Note: the PDK is modified. The flow below ran on IHP SG13G2 with a modified .lib file, in which the cells' delays, pin capacitances and power were randomly rescaled. The results are therefore not those of the original IHP SG13G2. The other PDK files (.lef, .gds, wire RC) are unchanged.

$ cat src/rtl/cpu_bus_mem_pkg.sv
// Shared types and constants for the cpu_bus_mem memory/I-O target.
package cpu_bus_mem_pkg;

  localparam int unsigned ADDR_W = 8;
  localparam int unsigned DATA_W = 8;

  // Default location of the optional board-pin output register.
  localparam logic [ADDR_W-1:0] MMIO_ADDR_DEFAULT = 8'hFF;

  // Core write sequence: address phase then data phase.
  typedef enum logic {
    W_IDLE = 1'b0,
    W_DATA = 1'b1
  } wstate_e;

  // True when an 8-bit bus address falls inside a DEPTH-byte array.
  function automatic logic addr_in_range(logic [ADDR_W-1:0] addr, int unsigned depth);
    return 32'(addr) < depth;
  endfunction

endpackage

$ cat src/rtl/cpu_bus_mem_loader.sv
// Byte-stream loader: fills the array from address 0 while the core is held in
// reset. Produces a write port that the top level muxes into the array.
module cpu_bus_mem_loader
  import cpu_bus_mem_pkg::*;
#(
  parameter int unsigned DEPTH = 32
) (
  input  logic              clk,
  input  logic              rst_n,
  input  logic              load_en,
  input  logic              load_valid,
  input  logic [DATA_W-1:0] load_data,
  output logic [ADDR_W-1:0] load_ptr,
  output logic              load_full,
  output logic              mem_we,
  output logic [ADDR_W-1:0] mem_waddr,
  output logic [DATA_W-1:0] mem_wdata
);

  // One extra bit so a 256-byte array can still count up to its depth.
  localparam logic [ADDR_W:0] PtrMax = DEPTH[ADDR_W:0];

  logic [ADDR_W:0] ptr_q, ptr_d;
  logic            full_q, full_d;
  logic            accept;

  assign accept = load_en & load_valid & ~full_q;

  // Next pointer/full: cleared whenever loading is off, advance per accepted byte.
  always_comb begin
    ptr_d  = ptr_q;
    full_d = full_q;
    if (!load_en) begin
      ptr_d  = '0;
      full_d = 1'b0;
    end else if (accept) begin
      ptr_d  = ptr_q + 1'b1;
      full_d = (ptr_d == PtrMax);
    end
  end

  // Pointer and full flag registers.
  always_ff @(posedge clk or negedge rst_n) begin
    if (!rst_n) begin
      ptr_q  <= '0;
      full_q <= 1'b0;
    end else begin
      ptr_q  <= ptr_d;
      full_q <= full_d;
    end
  end

  assign load_ptr  = ptr_q[ADDR_W-1:0];
  assign load_full = full_q;
  assign mem_we    = accept;
  assign mem_waddr = ptr_q[ADDR_W-1:0];
  assign mem_wdata = load_data;

endmodule

$ cat src/rtl/cpu_bus_mem.sv
// Memory and I/O target on the CPU's 8-bit multiplexed bus.
// Combinational reads, two-phase core writes, and a reset-time byte loader.
// Optional output register enabled by defining CPU_BUS_MEM_MMIO_EN.
module cpu_bus_mem
  import cpu_bus_mem_pkg::*;
#(
  parameter int unsigned       DEPTH     = 32,
  parameter logic [ADDR_W-1:0] MMIO_ADDR = MMIO_ADDR_DEFAULT
) (
  input  logic              clk,
  input  logic              rst_n,
  input  logic [ADDR_W-1:0] bus_addr,
  input  logic              bus_rd,
  input  logic              bus_wr,
  output logic [DATA_W-1:0] bus_rdata,
  input  logic              load_en,
  input  logic              load_valid,
  input  logic [DATA_W-1:0] load_data,
  output logic [ADDR_W-1:0] load_ptr,
  output logic              load_full
`ifdef CPU_BUS_MEM_MMIO_EN
  ,
  output logic [DATA_W-1:0] mmio_out
`endif
);

  // Keep the loaded region below the output register address.
  localparam int unsigned LoadDepth = (32'(MMIO_ADDR) < DEPTH) ? 32'(MMIO_ADDR) : DEPTH;

  logic [DATA_W-1:0] mem_q [DEPTH];

  wstate_e           state_q, state_d;
  logic [ADDR_W-1:0] waddr_q, waddr_d;
  logic              core_commit;

  logic              ld_we;
  logic [ADDR_W-1:0] ld_waddr;
  logic [DATA_W-1:0] ld_wdata;

  logic              we;
  logic [ADDR_W-1:0] wr_addr;
  logic [DATA_W-1:0] wr_data;

  cpu_bus_mem_loader #(
    .DEPTH (LoadDepth)
  ) u_loader (
    .clk        (clk),
    .rst_n      (rst_n),
    .load_en    (load_en),
    .load_valid (load_valid),
    .load_data  (load_data),
    .load_ptr   (load_ptr),
    .load_full  (load_full),
    .mem_we     (ld_we),
    .mem_waddr  (ld_waddr),
    .mem_wdata  (ld_wdata)
  );

  // Write FSM next state: latch address on the strobe, then take data next cycle.
  always_comb begin
    state_d = state_q;
    waddr_d = waddr_q;
    unique case (state_q)
      W_IDLE: begin
        if (bus_wr && !load_en) begin
          state_d = W_DATA;
          waddr_d = bus_addr;
        end
      end
      W_DATA:  state_d = W_IDLE;
      default: state_d = W_IDLE;
    endcase
    // Loading owns the array; any half-finished core write is abandoned.
    if (load_en) begin
      state_d = W_IDLE;
    end
  end

  // Write FSM state and latched address.
  always_ff @(posedge clk or negedge rst_n) begin
    if (!rst_n) begin
      state_q <= W_IDLE;
      waddr_q <= '0;
    end else begin
      state_q <= state_d;
      waddr_q <= waddr_d;
    end
  end

  // Data phase: bus_addr carries the write data this cycle.
  assign core_commit = (state_q == W_DATA) && !load_en;

  // Array write port: loader when loading, otherwise an in-range core commit.
  always_comb begin
    we      = 1'b0;
    wr_addr = '0;
    wr_data = '0;
    if (ld_we) begin
      we      = 1'b1;
      wr_addr = ld_waddr;
      wr_data = ld_wdata;
    end else if (core_commit && addr_in_range(waddr_q, DEPTH)) begin
      we      = 1'b1;
      wr_addr = waddr_q;
      wr_data = bus_addr;
    end
  end

  // Storage array, cleared on reset.
  always_ff @(posedge clk or negedge rst_n) begin
    if (!rst_n) begin
      for (int unsigned i = 0; i < DEPTH; i++) begin
        mem_q[i] <= '0;
      end
    end else if (we) begin
      for (int unsigned i = 0; i < DEPTH; i++) begin
        if (wr_addr == 8'(i)) begin
          mem_q[i] <= wr_data;
        end
      end
    end
  end

`ifdef CPU_BUS_MEM_MMIO_EN
  logic [DATA_W-1:0] mmio_q;

  // Output register updated by a completed core write to its address.
  always_ff @(posedge clk or negedge rst_n) begin
    if (!rst_n) begin
      mmio_q <= '0;
    end else if (core_commit && (waddr_q == MMIO_ADDR)) begin
      mmio_q <= bus_addr;
    end
  end

  assign mmio_out = mmio_q;
`endif

  // Zero-latency read mux; unmapped addresses and idle strobe read as zero.
  always_comb begin
    bus_rdata = '0;
    if (bus_rd) begin
      for (int unsigned i = 0; i < DEPTH; i++) begin
        if (bus_addr == 8'(i)) begin
          bus_rdata = mem_q[i];
        end
      end
`ifdef CPU_BUS_MEM_MMIO_EN
      if (bus_addr == MMIO_ADDR) begin
        bus_rdata = mmio_q;
      end
`endif
    end
  end

endmodule

$ cat config.mk
export PLATFORM = ihp-sg13g2
export DESIGN_NAME = cpu_bus_mem
export DESIGN_NICKNAME = d
export VERILOG_FILES = /design/src/rtl/cpu_bus_mem_pkg.sv /design/src/rtl/cpu_bus_mem_loader.sv /design/src/rtl/cpu_bus_mem.sv
export SDC_FILE = /design/constraint.sdc
export NUM_CORES = 1
export LEC_CHECK = 0
export ABC_AREA = 1
export ABC_CLOCK_PERIOD_IN_PS = 3200
export BUFFER_PORTS_ARGS = -buffer_cell sg13g2_buf_2
export CORE_MARGIN = 17
export CORE_UTILIZATION = 60
export DETAILED_ROUTE_END_ITERATION = 7
export GPL_ROUTABILITY_DRIVEN = 0
export HOLD_SLACK_MARGIN = 0.03
export LIB_FILES = /design/modified/sg13g2_stdcell_typ_1p20V_25C.lib
export PLACE_DENSITY = 0.9
export SKIP_CTS_REPAIR_TIMING = 1
export SYNTH_ARGS = -nofsm -noshare
export SYNTH_HDL_FRONTEND = slang
export SYNTH_SLANG_ARGS = --single-unit
$ cat constraint.sdc
create_clock -name clk -period 3.2 [get_ports clk]
set_clock_uncertainty 0.2 [all_clocks]
set_input_delay 0.32 -clock clk [delete_from_list [all_inputs] [get_ports clk]]
set_output_delay 0.32 -clock clk [all_outputs]
set_load 0.02 [all_outputs]
$ cat ihp-sg13g2_excerpts/config.mk
# Excerpt of ihp-sg13g2/config.mk
# A value set with ?= is a default, which the design's own settings replace.
export DONT_USE_CELLS += \
sg13g2_lgcp_1 \
sg13g2_sighold \
sg13g2_slgcp_1 \
sg13g2_dfrbp_2
export IO_PLACER_V ?= Metal2
export IO_PLACER_H ?= Metal3
export CORE_MARGIN ?= 17.5
export PLACE_DENSITY ?= 0.65
export MIN_ROUTING_LAYER    ?= Metal2
export MAX_ROUTING_LAYER    ?= Metal5
$ cat ihp-sg13g2_excerpts/tech.lef
# Excerpt of ihp-sg13g2/lef/sg13g2_tech.lef
LAYER Metal2
  TYPE ROUTING ;
  DIRECTION VERTICAL ;
  PITCH 0.48 ;
  WIDTH 0.20 ;
END Metal2
LAYER Metal3
  TYPE ROUTING ;
  DIRECTION HORIZONTAL ;
  PITCH 0.42 ;
  WIDTH 0.20 ;
END Metal3
LAYER Metal4
  TYPE ROUTING ;
  DIRECTION VERTICAL ;
  PITCH 0.48 ;
  WIDTH 0.20 ;
END Metal4
LAYER Metal5
  TYPE ROUTING ;
  DIRECTION HORIZONTAL ;
  PITCH 0.42 ;
  WIDTH 0.20 ;
END Metal5
# Excerpt of ihp-sg13g2/lef/sg13g2_stdcell.lef
SITE CoreSite
  CLASS CORE ;
  SIZE 0.48 BY 3.78 ;
END CoreSite
$ cat ihp-sg13g2_excerpts/setRC.tcl
# Excerpt of ihp-sg13g2/setRC.tcl
# Resistance in kohm and capacitance in pF, per um of wire. Final timing uses extracted values instead.
set_layer_rc -layer Metal2 -resistance 2.53519E-03 -capacitance 1.69121E-04
set_layer_rc -layer Metal3 -resistance 1.54329E-03 -capacitance 1.82832E-04
set_layer_rc -layer Metal4 -resistance 6.31424E-04 -capacitance 1.66454E-04
set_layer_rc -layer Metal5 -resistance 6.84051E-04 -capacitance 8.57431E-05
set_wire_rc -signal -resistance 2.07259E-03 -capacitance 1.73072E-04
set_wire_rc -clock -resistance 2.48603E-03 -capacitance 1.44812E-04
$ cat ihp-sg13g2_excerpts/modified/cells.lib
/* modified .lib (not the original values) */
/* An excerpt, not the whole library; the values are the modified ones that the flow read. Cells:
   for some kinds of gate, the type with the most instances after synthesis (run 1). It also covers
   part of the worst setup path after layout (run 1). Some of that path's arcs have their delay
   table, with only the index points near the path's slews and loads. Further tables are examples,
   with their first few index points only. Other cells, attributes and tables are omitted. */
/* /design/modified/sg13g2_stdcell_typ_1p20V_25C.lib (modified) */
library (sg13g2_stdcell_typ_1p20V_25C) {
  delay_model : table_lookup;
  capacitive_load_unit (1,pf);
  leakage_power_unit : "1pW";
  time_unit : "1ns";
  voltage_unit : "1V";
  input_threshold_pct_fall : 50;
  input_threshold_pct_rise : 50;
  nom_voltage : 1.2;
  output_threshold_pct_fall : 50;
  output_threshold_pct_rise : 50;
  slew_lower_threshold_pct_fall : 20;
  slew_lower_threshold_pct_rise : 20;
  slew_upper_threshold_pct_fall : 80;
  slew_upper_threshold_pct_rise : 80;
  power_lut_template (POWER_7x7ds1) {
    variable_1 : input_transition_time;
    variable_2 : total_output_net_capacitance;
  }
  lu_table_template (TIMING_DELAY_7x7ds1) {
    variable_1 : input_net_transition;
    variable_2 : total_output_net_capacitance;
  }
  power_lut_template (passive_POWER_7x1ds1) {
    variable_1 : input_transition_time;
  }
  cell (sg13g2_a221oi_1) {
    area : 14.5152;
    cell_leakage_power : 149.963;
    pin (Y) {
      direction : "output";
      function : "!((A1*A2)+(B1*B2)+C1)";
      max_capacitance : 0.3;
      timing () {
        related_pin : "A1";
        timing_sense : negative_unate;
        timing_type : combinational;
        cell_rise (TIMING_DELAY_7x7ds1) {
          index_1 ("0.0186, 0.0966");
          index_2 ("0.001, 0.0234, 0.039");
          values ( \
            "0.162321, 0.467172, 0.67628", \
            "0.205408, 0.513456, 0.723084" \
          );
        }
      }
    }
    pin (A1) {
      direction : "input";
      capacitance : 0.00281822;
      rise_capacitance : 0.00279419;
      fall_capacitance : 0.00284226;
    }
    pin (A2) {
      direction : "input";
      capacitance : 0.00285235;
      rise_capacitance : 0.00289822;
      fall_capacitance : 0.00280648;
    }
    pin (B1) {
      direction : "input";
      capacitance : 0.0027783;
      rise_capacitance : 0.0027704;
      fall_capacitance : 0.00278621;
    }
    pin (B2) {
      direction : "input";
      capacitance : 0.00286956;
      rise_capacitance : 0.00293099;
      fall_capacitance : 0.00280814;
    }
    pin (C1) {
      direction : "input";
      capacitance : 0.0027131;
      rise_capacitance : 0.0027867;
      fall_capacitance : 0.00263951;
    }
  }
  cell (sg13g2_buf_1) {
    area : 7.2576;
    cell_leakage_power : 137.896;
    pin (X) {
      direction : "output";
      function : "A";
      max_capacitance : 0.3;
    }
    pin (A) {
      direction : "input";
      capacitance : 0.00248973;
      rise_capacitance : 0.002522;
      fall_capacitance : 0.00245746;
    }
  }
  cell (sg13g2_buf_2) {
    area : 9.072;
    pin (X) {
      direction : "output";
      function : "A";
      max_capacitance : 0.6;
      timing () {
        related_pin : "A";
        timing_sense : positive_unate;
        timing_type : combinational;
        cell_rise (TIMING_DELAY_7x7ds1) {
          index_1 ("0.174, 0.3294");
          index_2 ("0.001, 0.0468, 0.078");
          values ( \
            "0.169536, 0.274218, 0.337267", \
            "0.22002, 0.330792, 0.392815" \
          );
        }
        cell_fall (TIMING_DELAY_7x7ds1) {
          index_1 ("0.0186, 0.0966, 0.174");
          index_2 ("0.001, 0.0468, 0.078, 0.1296");
          values ( \
            "0.0879087, 0.176498, 0.227097, 0.309866", \
            "0.140153, 0.230615, 0.281336, 0.364055", \
            "0.174502, 0.267706, 0.318648, 0.401352" \
          );
        }
      }
    }
    pin (A) {
      direction : "input";
      capacitance : 0.00288119;
      rise_capacitance : 0.0029293;
      fall_capacitance : 0.00283307;
    }
  }
  cell (sg13g2_dfrbpq_1) {
    area : 48.9888;
    cell_leakage_power : 581.988;
    pin (Q) {
      direction : "output";
      function : "IQ";
      max_capacitance : 0.3;
      timing () {
        related_pin : "CLK";
        timing_sense : non_unate;
        timing_type : rising_edge;
        cell_rise (TIMING_DELAY_7x7ds1) {
          index_1 ("0.0186, 0.0966, 0.174");
          index_2 ("0.001, 0.0234");
          values ( \
            "0.165691, 0.234849", \
            "0.205516, 0.275284", \
            "0.232725, 0.302365" \
          );
        }
      }
    }
    pin (CLK) {
      direction : "input";
      capacitance : 0.00216035;
      rise_capacitance : 0.00231609;
      fall_capacitance : 0.00197865;
      internal_power () {
        rise_power (passive_POWER_7x1ds1) {
          index_1 ("0.0186, 0.0966, 0.174");
          values ( \
            "0.0156865, 0.0151379, 0.0151754" \
          );
        }
      }
    }
    pin (D) {
      direction : "input";
      capacitance : 0.0011073;
      rise_capacitance : 0.00109943;
      fall_capacitance : 0.00111518;
    }
    pin (RESET_B) {
      direction : "input";
      capacitance : 0.00396759;
      rise_capacitance : 0.00397534;
      fall_capacitance : 0.00396114;
    }
    ff (IQ,IQN) {
      clear : "RESET_B'";
      clocked_on : "CLK";
      next_state : "D";
    }
  }
  cell (sg13g2_inv_1) {
    area : 5.4432;
    cell_leakage_power : 83.7943;
    pin (Y) {
      direction : "output";
      function : "!(A)";
      max_capacitance : 0.3;
      timing () {
        related_pin : "A";
        timing_sense : negative_unate;
        timing_type : combinational;
        cell_rise (TIMING_DELAY_7x7ds1) {
          index_1 ("0.0186, 0.0966, 0.174");
          index_2 ("0.001, 0.0234");
          values ( \
            "0.0189195, 0.0781051", \
            "0.0366467, 0.117189", \
            "0.0455026, 0.148148" \
          );
        }
      }
    }
    pin (A) {
      direction : "input";
      capacitance : 0.00278143;
      rise_capacitance : 0.00283162;
      fall_capacitance : 0.00273124;
    }
  }
  cell (sg13g2_nand2_1) {
    area : 7.2576;
    cell_leakage_power : 118.619;
    pin (Y) {
      direction : "output";
      function : "!(A*B)";
      max_capacitance : 0.3;
      internal_power () {
        related_pin : "B";
        rise_power (POWER_7x7ds1) {
          index_1 ("0.0186, 0.0966, 0.174");
          index_2 ("0.001, 0.0234, 0.039");
          values ( \
            "0.00147698, 0.00158869, 0.00157", \
            "0.00136147, 0.00148561, 0.00148955", \
            "0.00144956, 0.00143892, 0.00146702" \
          );
        }
      }
    }
    pin (A) {
      direction : "input";
      capacitance : 0.00222217;
      rise_capacitance : 0.00225428;
      fall_capacitance : 0.00219005;
    }
    pin (B) {
      direction : "input";
      capacitance : 0.00229315;
      rise_capacitance : 0.00238394;
      fall_capacitance : 0.00220235;
    }
  }
  cell (sg13g2_nand2_2) {
    area : 10.8864;
    pin (Y) {
      direction : "output";
      function : "!(A*B)";
      max_capacitance : 0.6;
      timing () {
        related_pin : "A";
        timing_sense : negative_unate;
        timing_type : combinational;
        cell_fall (TIMING_DELAY_7x7ds1) {
          index_1 ("0.174, 0.3294, 0.6408");
          index_2 ("0.001, 0.0468, 0.078");
          values ( \
            "0.0719467, 0.244953, 0.329961", \
            "0.0908392, 0.312276, 0.411651", \
            "0.118216, 0.41261, 0.538757" \
          );
        }
      }
    }
    pin (A) {
      direction : "input";
      capacitance : 0.00430555;
      rise_capacitance : 0.00437685;
      fall_capacitance : 0.00423425;
    }
    pin (B) {
      direction : "input";
      capacitance : 0.00439911;
      rise_capacitance : 0.00458328;
      fall_capacitance : 0.00421494;
    }
  }
  cell (sg13g2_nor2_1) {
    area : 7.2576;
    pin (Y) {
      direction : "output";
      function : "!(A+B)";
      max_capacitance : 0.3;
      timing () {
        related_pin : "B";
        timing_sense : negative_unate;
        timing_type : combinational;
        cell_rise (TIMING_DELAY_7x7ds1) {
          index_1 ("0.0966, 0.174");
          index_2 ("0.001, 0.0234");
          values ( \
            "0.054236, 0.188965", \
            "0.065727, 0.219898" \
          );
        }
      }
    }
    pin (A) {
      direction : "input";
      capacitance : 0.00331434;
      rise_capacitance : 0.00328328;
      fall_capacitance : 0.00334541;
    }
    pin (B) {
      direction : "input";
      capacitance : 0.00318178;
      rise_capacitance : 0.00326212;
      fall_capacitance : 0.00310142;
    }
  }
  cell (sg13g2_nor3_1) {
    area : 9.072;
    cell_leakage_power : 96.0349;
    pin (Y) {
      direction : "output";
      function : "!(A+B+C)";
      max_capacitance : 0.3;
    }
    pin (A) {
      direction : "input";
      capacitance : 0.00328197;
      rise_capacitance : 0.00323744;
      fall_capacitance : 0.00332648;
    }
    pin (B) {
      direction : "input";
      capacitance : 0.00329426;
      rise_capacitance : 0.00328379;
      fall_capacitance : 0.00330475;
    }
    pin (C) {
      direction : "input";
      capacitance : 0.00315965;
      rise_capacitance : 0.00324404;
      fall_capacitance : 0.00307526;
    }
  }
  cell (sg13g2_o21ai_1) {
    area : 9.072;
    cell_leakage_power : 141.837;
    pin (Y) {
      direction : "output";
      function : "!((A1+A2)*B1)";
      max_capacitance : 0.3;
      timing () {
        related_pin : "A2";
        timing_sense : negative_unate;
        timing_type : combinational;
        cell_fall (TIMING_DELAY_7x7ds1) {
          index_1 ("0.0186, 0.0966");
          index_2 ("0.001, 0.0234");
          values ( \
            "0.0408953, 0.13902", \
            "0.0650682, 0.175491" \
          );
        }
      }
      internal_power () {
        related_pin : "B1";
        rise_power (POWER_7x7ds1) {
          index_1 ("0.0186, 0.0966, 0.174");
          index_2 ("0.001, 0.0234, 0.039");
          values ( \
            "0.00138091, 0.00179967, 0.00179346", \
            "0.00125586, 0.00160722, 0.00163899", \
            "0.00137676, 0.00148926, 0.00160045" \
          );
        }
      }
    }
    pin (A1) {
      direction : "input";
      capacitance : 0.00256238;
      rise_capacitance : 0.00263278;
      fall_capacitance : 0.00249198;
    }
    pin (A2) {
      direction : "input";
      capacitance : 0.00253886;
      rise_capacitance : 0.00268093;
      fall_capacitance : 0.00239678;
    }
    pin (B1) {
      direction : "input";
      capacitance : 0.00243932;
      rise_capacitance : 0.00250771;
      fall_capacitance : 0.00237093;
    }
  }
}
Results with the modified .lib:
### Yosys cells after proc, flatten, opt, wreduce, memory -nomap -nowiden

Index checks and enable logic that the tools add are counted.

| operators by class | value |
|---|---|
| add/sub/neg operators | 1 |
| multiply operators | 0 |
| div/mod/pow operators | 0 |
| order comparisons | 1 |
| equality and inequality tests | 64 |
| shift-type cells | 0 |
| multiplexer cells | 46 |
| bitwise logic cells | 4 |
| reductions and logical operators | 39 |

Operator list:

| operator | number |
|---|---|
| $mux 8 | 37 |
| $eq 8x5->1 const B | 32 |
| $eq 8x4->1 const B | 16 |
| $reduce_and 2->1 | 33 |
| $eq 8x3->1 const B | 8 |
| $eq 8x2->1 const B | 4 |
| $mux 9 | 2 |
| $eq 8x1->1 const B | 2 |
| $logic_not 8->1 | 2 |
| $add 9x1->9 const B | 1 |
| $eq 9x6->1 const B | 1 |
| $lt 8x6->1 const B | 1 |
| $mux 1 | 6 |
| $logic_and 1x1->1 | 3 |
| $and 1x1->1 | 2 |
| $ne 2x1->1 const B | 1 |
| $not 1->1 | 2 |
| $pmux 1 s2 | 1 |
| $logic_not 1->1 | 1 |

| storage, ports and cells | value |
|---|---|
| register bits after elaboration | 275 |
| bits in latches | 0 |
| RAM bits | 0 |
| ROM bits | 0 |
| output and inout bits | 17 |
| memories kept | 0 |

### Logic depth before layout (Yosys ltp)

Gate-level depths: netlist (run 1).

| logic depth | value |
|---|---|
| word-level depth | 34 |
| gate-level depth with buffers | 14 |
| depth with buffers taken out | 10 |

### By module

Synthesis (run 1) repeated with hierarchy kept, for this count alone.

| second synthesis, totals | value |
|---|---|
| cell total of the unflattened synthesis | 1925 |
| area total of the unflattened synthesis | 26954.7 sq um |

Modules (own cells, without submodules):

| module | times used | cells an instance | area an instance (sq um) |
|---|---|---|---|
| cpu_bus_mem | 1 | 1838 | 25860.6 |
| cpu_bus_mem_loader | 1 | 87 | 1094.1 |

### Worst setup path after synthesis (run 1)

Ideal clock, no wire load.

| path | value |
|---|---|
| path kind | input port to output port |
| start | input bus_addr[4] |
| end | output bus_rdata[0] |
| arrival | 1349 ps |
| path slack | 1331 ps |
| cell stages on the path | 12 |
| path buffers | 2 |
| cells stage by stage | inv_1 -> nor2_1 -> nand2_1 -> buf_1 -> buf_1 -> nor3_1 -> nor2_1 -> nand2_1 -> nor2_1 -> nand2_1 -> nor2_1 -> nor2b_1 |

| on the way | value |
|---|---|
| longest elaborated chain between the ends | 34 |
| elaborated cells between the ends (all ways) | 65 |
| classes of those cells | eq/ne (31); mux (33); reduce/logical (1) |

RTL lines:

| element | line | RTL |
|---|---|---|
| start, declared | cpu_bus_mem.sv:12 | `input logic [ADDR_W-1:0] bus_addr,` |
| $logic_not 8->1 | cpu_bus_mem.sv:144 | `if (bus_addr == 8'(i)) begin` |
| $mux 8 (31 in series) | cpu_bus_mem.sv:144 |  |
| $mux 8 * | cpu_bus_mem.sv:144 |  |
| $mux 8 * | cpu_bus_mem.sv:142 | `if (bus_rd) begin` |
| end, declared | cpu_bus_mem.sv:15 | `output logic [DATA_W-1:0] bus_rdata,` |

Every way passes the cells marked *; elsewhere a longest branch is shown, timed or not.

### Final worst setup path (run 1)

| path | value |
|---|---|
| start | input load_en |
| end | register mem_q[78] (netlist bit) |

| on the way | value |
|---|---|
| longest elaborated chain between the ends | 7 |
| elaborated cells between the ends (all ways) | 13 |
| classes of those cells | eq/ne (1); mux (6); bitwise (2); reduce/logical (4) |

RTL lines:

| element | line | RTL |
|---|---|---|
| start, declared | cpu_bus_mem.sv:16 | `input logic load_en,` |
| $logic_not 1->1 | - |  |
| $logic_and 1x1->1 | cpu_bus_mem.sv:91 | `assign core_commit = (state_q == W_DATA) && !load_en;` |
| $logic_and 1x1->1 | cpu_bus_mem.sv:102 | `end else if (core_commit && addr_in_range(waddr_q, DEPTH)) begin` |
| $mux 8 | cpu_bus_mem.sv:102 |  |
| $mux 8 | cpu_bus_mem.sv:98 | `if (ld_we) begin` |
| $eq 8x5->1 | cpu_bus_mem.sv:117 | `if (wr_addr == 8'(i)) begin` |
| $reduce_and 2->1 (no line) | - |  |
| end signal, assigned by index | cpu_bus_mem.sv:118 | `mem_q[i] <= wr_data;` |
| end, declared | cpu_bus_mem.sv:30 | `logic [DATA_W-1:0] mem_q [DEPTH];` |

Parallel ways exist; a longest one is shown, timed or not.
A chain may end at the register's enable or synchronous reset.

### The excerpt's cells in the synthesized netlist (run 1)

Instances and area:

| cell | number | total area (sq um) |
|---|---|---|
| nand2_1 | 364 | 2641.8 |
| inv_1 | 292 | 1589.4 |
| o21ai_1 | 285 | 2585.5 |
| dfrbpq_1 | 275 | 13471.9 |
| nor3_1 | 264 | 2395.0 |
| nor2_1 | 199 | 1444.3 |
| buf_1 | 87 | 631.4 |
| nand2_2 | 41 | 446.3 |
| buf_2 | 14 | 127.0 |
| a221oi_1 | 1 | 14.5 |
| types not in the excerpt (13) | 110 | 1741.8 |
| all cells | 1932 | 27089.0 |

### Worst setup path after layout (run 1), arc by arc

Loads are pin plus wire capacitance. Wire resistance can move a delay away from a plain table lookup.

| launch | value |
|---|---|
| path kind | input port to flip-flop |
| input arrival | 0.3200 ns |

Arcs:

| cell | pins | edge in and out | input wire delay (ns) | slew at the input (ns) | fanout | output load (pF) | cell delay (ns) |
|---|---|---|---|---|---|---|---|
| dlygate4sd3_1 | A -> X | fall -> fall | 0.0000 | 0.0000 | 1 | 0.0037 | 0.5158 |
| buf_2 | A -> X | fall -> fall | 0.0000 | 0.0561 | 8 | 0.0583 | 0.2206 |
| nor2_1 | A -> Y | fall -> rise | 0.0010 | 0.1411 | 1 | 0.0041 | 0.0867 |
| nand2_1 | B -> Y | rise -> fall | 0.0000 | 0.0594 | 7 | 0.0318 | 0.2162 |
| buf_1 | A -> X | fall -> fall | 0.0006 | 0.2236 | 5 | 0.0241 | 0.2517 |
| buf_1 | A -> X | fall -> fall | 0.0003 | 0.1193 | 8 | 0.0315 | 0.2398 |
| nor2_1 | B -> Y | fall -> rise | 0.0002 | 0.1494 | 1 | 0.0065 | 0.0984 |
| nor2b_1 | A -> Y | rise -> fall | 0.0001 | 0.0835 | 3 | 0.0168 | 0.0843 |
| nor2_2 | A -> Y | fall -> rise | 0.0001 | 0.0661 | 4 | 0.0439 | 0.1716 |
| nand2_2 | A -> Y | rise -> fall | 0.0012 | 0.1817 | 2 | 0.0162 | 0.1310 |
| nor2_2 | B -> Y | fall -> rise | 0.0002 | 0.0991 | 7 | 0.0539 | 0.2076 |
| buf_2 | A -> X | rise -> rise | 0.0018 | 0.2222 | 3 | 0.0102 | 0.2066 |
| buf_1 | A -> X | rise -> rise | 0.0001 | 0.0578 | 8 | 0.0273 | 0.2061 |
| buf_1 | A -> X | rise -> rise | 0.0002 | 0.1688 | 1 | 0.0064 | 0.1704 |
| o21ai_1 | A2 -> Y | rise -> fall | 0.0001 | 0.0575 | 1 | 0.0013 | 0.0544 |

| at the end point | value |
|---|---|
| arrival | 3.1873 ns |
| data required time | 3.3710 ns |
| path slack | 0.1837 ns |

Results with the modified .lib:
==> results of run 1 <==
worst max-delay path, delay by kind of cell:
| kind | cells | cell delay, ns |
|---|---|---|
| AO/OA/AOI/OAI | 1 | 0.05 |
| buffers and inverters | 7 | 1.82 |
| AND/OR/NAND/NOR | 7 | 1.00 |
final cells by class:
class	count	area, um^2	share of cell area
Clock buffer	49	2030	0.0680
Timing Repair Buffer	303	2500	0.0839
Inverter	294	1610	0.0542
Clock inverter	1	10.9	0.000365
Sequential cell	275	13500	0.452
Multi-Input combinational cell	1217	10200	0.342
cell usage in the layout (no fill, tap or decap), types with 16 or more instances in the layout:
cell type,n
buf_1,224
buf_16,40
buf_2,59
dfrbpq_1,275
inv_1,292
nand2_1,364
nand2_2,41
nor2_1,199
nor2_2,36
nor2b_1,16
nor3_1,264
o21ai_1,285
cells by family (layout without fill, tap and decap cells):
logic type	count (synthesis)	count (layout)	synth area share
compound gates	286	286	0.0960
flops	275	275	0.497
buf+inv	440	647	0.127
simple gates	931	931	0.280
registers in the layout, indices dropped and copies added, names as in the netlist:
| name | flops |
|---|---|
| mem_q | 256 |
| state_q | 1 |
| u_loader.load_full | 1 |
| u_loader.ptr_q | 9 |
| waddr_q | 8 |
metrics by stage:
step	hold slack, ns	cells	total power [mW]	setup WS [ns]	area [um^2]
after global placement	0.0943	2076	7.07	0.463	27600
after CTS	-0.173	2127	10.5	0.438	29600
after global routing	0.118	2139	10.7	0.0390	29800
final	0.0986	2139	10.6	0.184	29800
after floorplan	0.0815	1932	6.89	1.33	27100
after detailed placement	0.0970	2077	7.09	0.301	27600
where the power goes:
group	internal, mW	total, mW	switching [mW]
clock network	2.50	3.51	1.00
logic	0.147	0.485	0.338
registers	6.54	6.59	0.0491
total	9.19	10.6	1.39
layer usage:
layer	track usage	vias up	routed length (um)
Metal1	-	6672	-
Metal2	0.339	6555	28000
Metal3	0.215	1175	28300
Metal4	0.0215	50	8590
Metal5	0.00170	-	626
how the worst min path moves through the flow:
stage,from,endpoint,slack (ns),cells after the start
finish,load_data[0],mem_q[248],0.1,5
global route,load_data[0],mem_q[224],0.12,5
CTS,bus_addr[7],waddr_q[7],-0.17,3
detailed placement,waddr_q[4],waddr_q[4],0.1,2
global placement,mem_q[252],mem_q[252],0.09,2
floorplan,mem_q[253],mem_q[253],0.08,2
==> impl_metrics.csv, run 1 <==
group,metric,value,unit
route,remaining_drc_errors,0,
placed_design,portBuffers,38,
clocking,numCtsBuffers,44,
synthesis,synth_area_leaders,"dfrbpq_1, nand2_1, o21ai_1",
sta,fin_crit_sh,0.943,
pwr,leakage,1510,nW
floorplan,rows,55,
sta,finalSetupTns,0,ns
cells_and_area,area_growth,10.0,%
synthesis,yosys.area.top_type,"dfrbpq_1",
floorplan,taps,0,
setup_path,cp_common_cell,"buf_1",
floorplan,ios,39,
sta,fin_crit,3.02,ns
setup_path,critical-path-slowest-cell,"dlygate4sd3_1",
route,drtIter0Drc,1522,
clocking,clk_pin_slew,0.04,ns
floorplan,core_area,44100,um^2
hold_path,hold_class,"in -> reg",
setup_path,crit_arrival,3.19,ns
setup_path,crit_chain,"dlygate4sd3_1 -> buf_2 -> nor2_1 -> nand2_1 -> buf_1 -> buf_1 -> nor2_1 -> nor2b_1 -> nor2_2 -> nand2_2 -> nor2_2 -> buf_2 -> buf_1 -> buf_1 -> o21ai_1",
floorplan,fp.dieW,246,um
job,cap_viol_max_count,0,
setup_path,reg2reg_from,"state_q",
route,num_vias,14500,
synthesis,syn_area,27100,um^2
global_route,grt_util_all_layers,0.140,
synthesis,dominantRegCellSynth,"dfrbpq_1",
global_route,gr-total-overflow,0,
synthesis,postSynthCellCount,1932,
clocking,cts_tree,"done",
clocking,htreeDepth,3,
setup_path,endpoint,"mem_q[78]",
setup_path,path_class,"in -> reg",
synthesis,synth_seq_area_share,0.497,
synthesis,yosysMostFrequentCell,"nand2_1",
cells_and_area,fillCellCount,1989,
sta,tightest_slew,0.944,ns
floorplan,die-area,60800,um^2
sta,drv_fanout,0,
cells_and_area,nets,2157,
cells_and_area,final_util,0.676,
sta,hold_violations,0,
global_route,grt_pass1_wl,98.7,mm
cells_and_area,drive_gt1_frac,0.0930,
synthesis,syn-num-nets,1954,
run_status,status,"complete, no violations",
setup_path,crit_path_start_kind,"input port",
setup_path,r2r_cells,14,
pwr,powerDensity,355,nW/um^2
sta,rsz0062_at_grt,"false",
cells_and_area,antenna_cells,0,
sta,setup_viol_count_final,0,
synthesis,synth-seq-cells,275,
setup_path,crit_required,3.37,ns
route,routed_wirelength,65.5,mm
clocking,cts_buffer_depth,3,
route,dr.pass1.iters,7,
global_route,grt_pass1_vias,13500,
placed_design,hpwl,48.9,mm
sta,max_clock_freq,0.332,GHz
clocking,clock_latency,0.50,ns
global_route,grt_max_degree,9,
setup_path,r2r_slack,0.53,ns
synthesis,synth.top_cell.area_share,0.497,
clocking,cts_num_sinks,275,
setup_path,crit_start,"load_en",
floorplan,die_h,246,um
sta,maxSlewHeadroom,0.623,
clocking,clock-root-buffer,"buf_8",
route,avgViaCountPerCell,6.76,
setup_path,cpPeakStageDelay,0.52,ns
setup_path,critPathMaxFanout,8,
pwr,vdd_drop_max,0.00902,V
global_route,antenna_found_initial,0,
floorplan,start_util,0.614,
setup_path,r2r-end,"mem_q[78]",
synthesis,synthTopCellsByCount,"nand2_1, inv_1, o21ai_1",
route,wl_per_cell,30.6,um
synthesis,synth_area_per_cell,14.0,um^2
sta,slew_viol_final,0,
synthesis,ys_types,23,
synthesis,yosys_warnings,1,
route,antenna_left,0,
setup_path,end_kind,"flip-flop",
Power figures use the tool's default switching activity.
==> run 2, diff against run 1 <==
--- a/config.mk
+++ b/config.mk
@@ -8,13 +8,15 @@
 export ABC_AREA = 1
 export ABC_CLOCK_PERIOD_IN_PS = 3200
 export BUFFER_PORTS_ARGS = -buffer_cell sg13g2_buf_2
+export CELL_PAD_IN_SITES_DETAIL_PLACEMENT = 2
+export CELL_PAD_IN_SITES_GLOBAL_PLACEMENT = 2
 export CORE_MARGIN = 17
-export CORE_UTILIZATION = 60
+export CORE_UTILIZATION = 44
 export DETAILED_ROUTE_END_ITERATION = 7
 export GPL_ROUTABILITY_DRIVEN = 0
 export HOLD_SLACK_MARGIN = 0.03
 export LIB_FILES = /design/modified/sg13g2_stdcell_typ_1p20V_25C.lib
-export PLACE_DENSITY = 0.9
+export PLACE_DENSITY = 0.95
 export SKIP_CTS_REPAIR_TIMING = 1
 export SYNTH_ARGS = -nofsm -noshare
 export SYNTH_HDL_FRONTEND = slang
Results with the modified .lib:
==> impl_metrics.csv, run 2 (synthesized netlist as in run 1, its figures left out) <==
group,metric,value,unit
global_route,grt_util_all_layers,0.148,
setup_path,critPathMaxFanout,8,
cells_and_area,fillCellCount,3947,
floorplan,core_area,60900,um^2
pwr,powerDensity,361,nW/um^2
route,antenna_left,0,
cells_and_area,regMostFlops,"mem_q",
route,wl_metal3,36.5,mm
job,cap_viol_max_count,0,
clocking,cts_buffer_depth,3,
run_status,status,"complete, no violations",
floorplan,die-area,79600,um^2
sta,slew_viol_final,0,
setup_path,critical-path-slowest-cell,"dlygate4sd3_1",
cells_and_area,area_growth,10.1,%
route,drtIter0Drc,1394,
setup_path,crit_required,3.35,ns
clocking,cts_num_sinks,275,
global_route,gr-total-overflow,0,
clocking,cts_tree,"done",
sta,maxSlewHeadroom,0.571,
cells_and_area,reg_top3,"mem_q (256), u_loader.ptr_q (9), waddr_q (8)",
sta,hold_violations,0,
route,avgViaCountPerCell,7.19,
global_route,antenna_found_initial,0,
route,remaining_drc_errors,0,
route,wl_per_cell,43.8,um
floorplan,rows,65,
sta,tightest_slew,1.08,ns
clocking,numCtsBuffers,44,
floorplan,start_util,0.445,
floorplan,fp.dieW,282,um
cells_and_area,largest_reg_flops,256,
cells_and_area,drive_gt1_frac,0.0888,
clocking,clock_latency,0.51,ns
cells_and_area,nets,2158,
route,dr.pass1.iters,5,
route,wl_metal2,48.7,mm
cells_and_area,antenna_cells,0,
sta,setup_ws,0.0598,ns
setup_path,crit_chain,"buf_2 -> inv_8 -> dlygate4sd3_1 -> nor3_2 -> buf_1 -> nand2_1 -> o21ai_1 -> buf_1 -> nand2_1 -> o21ai_1",
route,routed_wirelength,93.6,mm
hold_path,hold_class,"in -> reg",
setup_path,crit_path_start_kind,"input port",
floorplan,die_h,282,um
placed_design,portBuffers,38,
setup_path,path_class,"in -> reg",
clocking,clock-root-buffer,"buf_8",
floorplan,taps,0,
sta,setup_viol_count_final,0,
setup_path,cpPeakStageDelay,0.65,ns
sta,drv_fanout,0,
pwr,vdd_drop_max,0.0136,V
global_route,grt_pass1_vias,15300,
clocking,htreeDepth,3,
clocking,clk_pin_slew,0.04,ns
global_route,grt_max_degree,9,
cells_and_area,final_common_cell,"nand2_1",
placed_design,hpwl,62.3,mm
setup_path,crit_arrival,3.29,ns
setup_path,end_kind,"flip-flop",
route,num_vias,15400,
pwr,report.power.total,10.8,mW
sta,fin_crit_sh,0.981,
floorplan,ios,39,
route,routed-wl-metal4,8.12,mm
global_route,grt_pass1_wl,133,mm
cells_and_area,final_cell_mix,"nand2_1, inv_1, o21ai_1",
sta,finalSetupTns,0,ns
placed_design,preCtsSetupSlack,0.195,ns
sta,fin_crit,3.14,ns
pwr,leakage,2910,nW
sta,max_clock_freq,0.318,GHz
-- run 2: worst max-delay path, delay by kind of cell --
kind / cells / cell delay [ns]
AND/OR/NAND/NOR: 3 / 0.62
AO/OA/AOI/OAI: 2 / 0.55
buffers and inverters: 5 / 1.78
-- run 2: worst paths after layout --
check / depth (start not counted) / endpoint / startpoint / slack [ns]
setup / recovery: 10 / mem_q[138] / load_en / 0.06
hold / removal: 3 / u_loader.ptr_q[7] / load_en / 0.10
setup reg to reg: 8 / mem_q[138] / state_q / 0.19
hold reg to reg: 2 / mem_q[204] / mem_q[204] / 0.11
max in group asynchronous: 6 / mem_q[224] / rst_n / 1.09
min in group asynchronous: 2 / mem_q[52] / rst_n / 0.51
-- run 2: area by class of cell --
class	instances	area (um^2)	share of cell area
multi-input cells	1217	10200	0.342
inverters	294	1610	0.0541
repair buffers	304	2520	0.0844
clock inverters	1	10.9	0.000365
flip-flops and latches	275	13500	0.452
clock buffers	49	2030	0.0679
-- run 2: layer usage --
metal	share of wire	up-vias	global-route usage
Metal1	-	6673	-
Metal5	0.0024	-	0.000514
Metal3	0.39	867	0.205
Metal2	0.52	7834	0.392
Metal4	0.087	22	0.0190
-- run 2: where the power goes --
group / total [mW] / switching (mW) / internal, mW
logic: 0.541 / 0.391 / 0.149
clock network: 3.63 / 1.12 / 2.51
registers: 6.60 / 0.0662 / 6.53
-- run 2: stage by stage --
step / util / cells / hold slack [ns] / instance area (um^2)
2_1_floorplan: - / 1932 / 0.0815 / 27100
3_3_place_gp: 0.453 / 2075 / 0.0941 / 27500
3_5_place_dp: 0.453 / 2075 / 0.100 / 27500
4_1_cts: 0.486 / 2125 / -0.173 / 29600
5_1_grt: 0.490 / 2140 / 0.0742 / 29800
6_report: 0.490 / 2140 / 0.104 / 29800
==> run 3, diff against run 2 <==
--- a/config.mk
+++ b/config.mk
@@ -5,13 +5,12 @@
 export SDC_FILE = /design/constraint.sdc
 export NUM_CORES = 1
 export LEC_CHECK = 0
-export ABC_AREA = 1
 export ABC_CLOCK_PERIOD_IN_PS = 3200
 export BUFFER_PORTS_ARGS = -buffer_cell sg13g2_buf_2
 export CELL_PAD_IN_SITES_DETAIL_PLACEMENT = 2
 export CELL_PAD_IN_SITES_GLOBAL_PLACEMENT = 2
 export CORE_MARGIN = 17
-export CORE_UTILIZATION = 44
+export CORE_UTILIZATION = 48
 export DETAILED_ROUTE_END_ITERATION = 7
 export GPL_ROUTABILITY_DRIVEN = 0
 export HOLD_SLACK_MARGIN = 0.03
Results with the modified .lib:
==> impl_metrics.csv, run 3 <==
group,metric,value,unit
global_route,grt_pass1_wl,113,mm
clocking,clock_latency,0.51,ns
cells_and_area,drive_gt1_frac,0.108,
clocking,cts_num_sinks,275,
floorplan,fp.dieW,263,um
setup_path,crit_chain,"buf_2 -> buf_8 -> buf_1 -> nor2b_1 -> buf_2 -> a22oi_1 -> nand3b_1 -> a21oi_1 -> nor3_1 -> a21oi_1 -> buf_2",
clocking,clk_pin_slew,0.04,ns
cells_and_area,regMostFlops,"mem_q",
route,routed-wl-metal4,8.31,mm
route,antenna_left,0,
synthesis,ys_types,34,
sta,setup_viol_count_final,0,
floorplan,die-area,69100,um^2
clocking,numCtsBuffers,44,
route,wl_metal3,33.3,mm
sta,drv_fanout,0,
setup_path,path_buf_inv,5,
hold_path,hold_class,"in -> reg",
placed_design,place_area,26000,um^2
clocking,cts_buffer_depth,3,
setup_path,end_kind,"primary output",
global_route,grt_max_degree,9,
run_status,status,"complete, no violations",
sta,fin_crit,3.15,ns
synthesis,synthTopCellsByCount,"mux2_1, dfrbpq_1, nand2_1",
placed_design,hpwl,55.8,mm
setup_path,critical-path-slowest-cell,"buf_2",
setup_path,crit_arrival,2.63,ns
clocking,htreeDepth,3,
synthesis,synth_area_per_cell,20.5,um^2
setup_path,crit_family,"buffers and inverters",
setup_path,critPathMaxFanout,8,
synthesis,dominantRegCellSynth,"dfrbpq_1",
synthesis,synth.top_cell.area_share,0.536,
global_route,grt_util_all_layers,0.150,
sta,maxSlewHeadroom,0.604,
clocking,cts_tree,"done",
placed_design,portBuffers,38,
route,wl_per_cell,57.6,um
route,dr.pass1.iters,5,
cells_and_area,largest_reg_flops,256,
synthesis,syn-num-nets,1250,
floorplan,rows,60,
synthesis,synth_seq_area_share,0.536,
sta,hold_violations,0,
synthesis,syn_area,25100,um^2
pwr,powerDensity,386,nW/um^2
setup_path,cpPeakStageDelay,0.31,ns
route,wl_metal2,38.4,mm
clocking,clock-root-buffer,"buf_8",
synthesis,postSynthCellCount,1228,
floorplan,core_area,51800,um^2
cells_and_area,final_util,0.544,
sta,slew_viol_final,0,
global_route,gr-total-overflow,0,
route,avgViaCountPerCell,8.60,
floorplan,start_util,0.485,
setup_path,crit_required,2.68,ns
cells_and_area,area_growth,12.3,%
global_route,antenna_found_initial,0,
pwr,vdd_drop_max,0.00696,V
global_route,grt_pass1_vias,12100,
floorplan,ios,39,
floorplan,taps,0,
route,routed_wirelength,80.3,mm
floorplan,die_h,263,um
sta,fin_crit_sh,0.986,
cells_and_area,fin_area,28200,um^2
cells_and_area,final_common_cell,"mux2_1",
job,cap_viol_max_count,0,
cells_and_area,nets,1413,
route,remaining_drc_errors,0,
sta,max_clock_freq,0.317,GHz
synthesis,synth-seq-cells,275,
cells_and_area,final_cell_mix,"mux2_1, dfrbpq_1, buf_1",
sta,tightest_slew,0.993,ns
route,num_vias,12000,
setup_path,crit_path_start_kind,"input port",
synthesis,yosysMostFrequentCell,"mux2_1",
synthesis,yosys.area.top_type,"dfrbpq_1",
synthesis,yosys_warnings,1,
route,drtIter0Drc,1199,
pwr,leakage,2310,nW
setup_path,path_class,"in -> out",
cells_and_area,reg_top3,"mem_q (256), u_loader.ptr_q (9), waddr_q (8)",
cells_and_area,antenna_cells,0,
setup_path,cp_common_cell,"buf_2",
synthesis,synth_area_leaders,"dfrbpq_1, mux2_1, a22oi_1",
[run 3: cell count changes after synthesis, sizes merged, moves of 59 or more]
| cell | change |
|---|---|
| nor2 | -211 |
| o21ai | -235 |
| inv | -269 |
| mux2 | +295 |
| a22oi | +59 |
| nor3 | -249 |
| nand2 | -338 |
[run 3: layout make-up]
cell class,instances,area (um^2)
clock buffers,49,2030
inverters,25,136
flip-flops and latches,275,13500
multi-input cells,790,10300
clock inverters,1,10.9
fillers,2894,23600
repair buffers,255,2270
[run 3: report_power, final]
part | internal [mW] | switching, mW
clock network | 2.51 | 1.07
registers | 6.78 | 0.0586
logic | 0.191 | 0.286
[run 3: cell families after synthesis]
logic type      Yosys count  synth area share
mux                     300             0.221
flops                   275             0.536
buf+inv                 163            0.0552
xor+xnor                  9           0.00520
compound gates          168            0.0688
simple gates            313             0.114
[run 3: final timing paths]
check	start	end	slack (ns)	depth (start not counted)
setup / recovery	bus_addr[3]	bus_rdata[2]	0.05	11
max in group asynchronous	rst_n	mem_q[89]	1.15	5
hold reg to reg	mem_q[67]	mem_q[67]	0.13	1
min in group asynchronous	rst_n	u_loader.ptr_q[0]	0.45	2
setup reg to reg	u_loader.load_full	mem_q[73]	0.27	7
hold / removal	load_valid	u_loader.ptr_q[0]	0.07	4
[run 3: stage by stage]
stage                     hold WS (ns)  power, mW  setup WS (ns)  TNS, ns  std cells
after floorplan                  0.109       7.12          0.877        0       1228
after global placement           0.120       7.31          0.150        0       1338
after detailed placement         0.124       7.34          0.120        0       1338
after CTS                       -0.133       10.8        -0.0462  -0.0462       1388
after global routing            0.0840       11.0        -0.0140  -0.0275       1395
final                           0.0688       10.9         0.0457        0       1395
[run 3: worst reg2reg max path: cells and delay by family, from the launching register on]
family | cells | stage delay, ns
AND/OR/NAND/NOR | 4 | 1.30
multiplexers | 1 | 0.29
AO/OA/AOI/OAI | 1 | 0.49
buffers and inverters | 1 | 0.28
flip-flops | 1 | 0.23
[run 3: routing by layer]
metal	part of all wire	GRT usage
Metal5	0.0029	0.000250
Metal4	0.10	0.0269
Metal3	0.42	0.219
Metal2	0.48	0.373
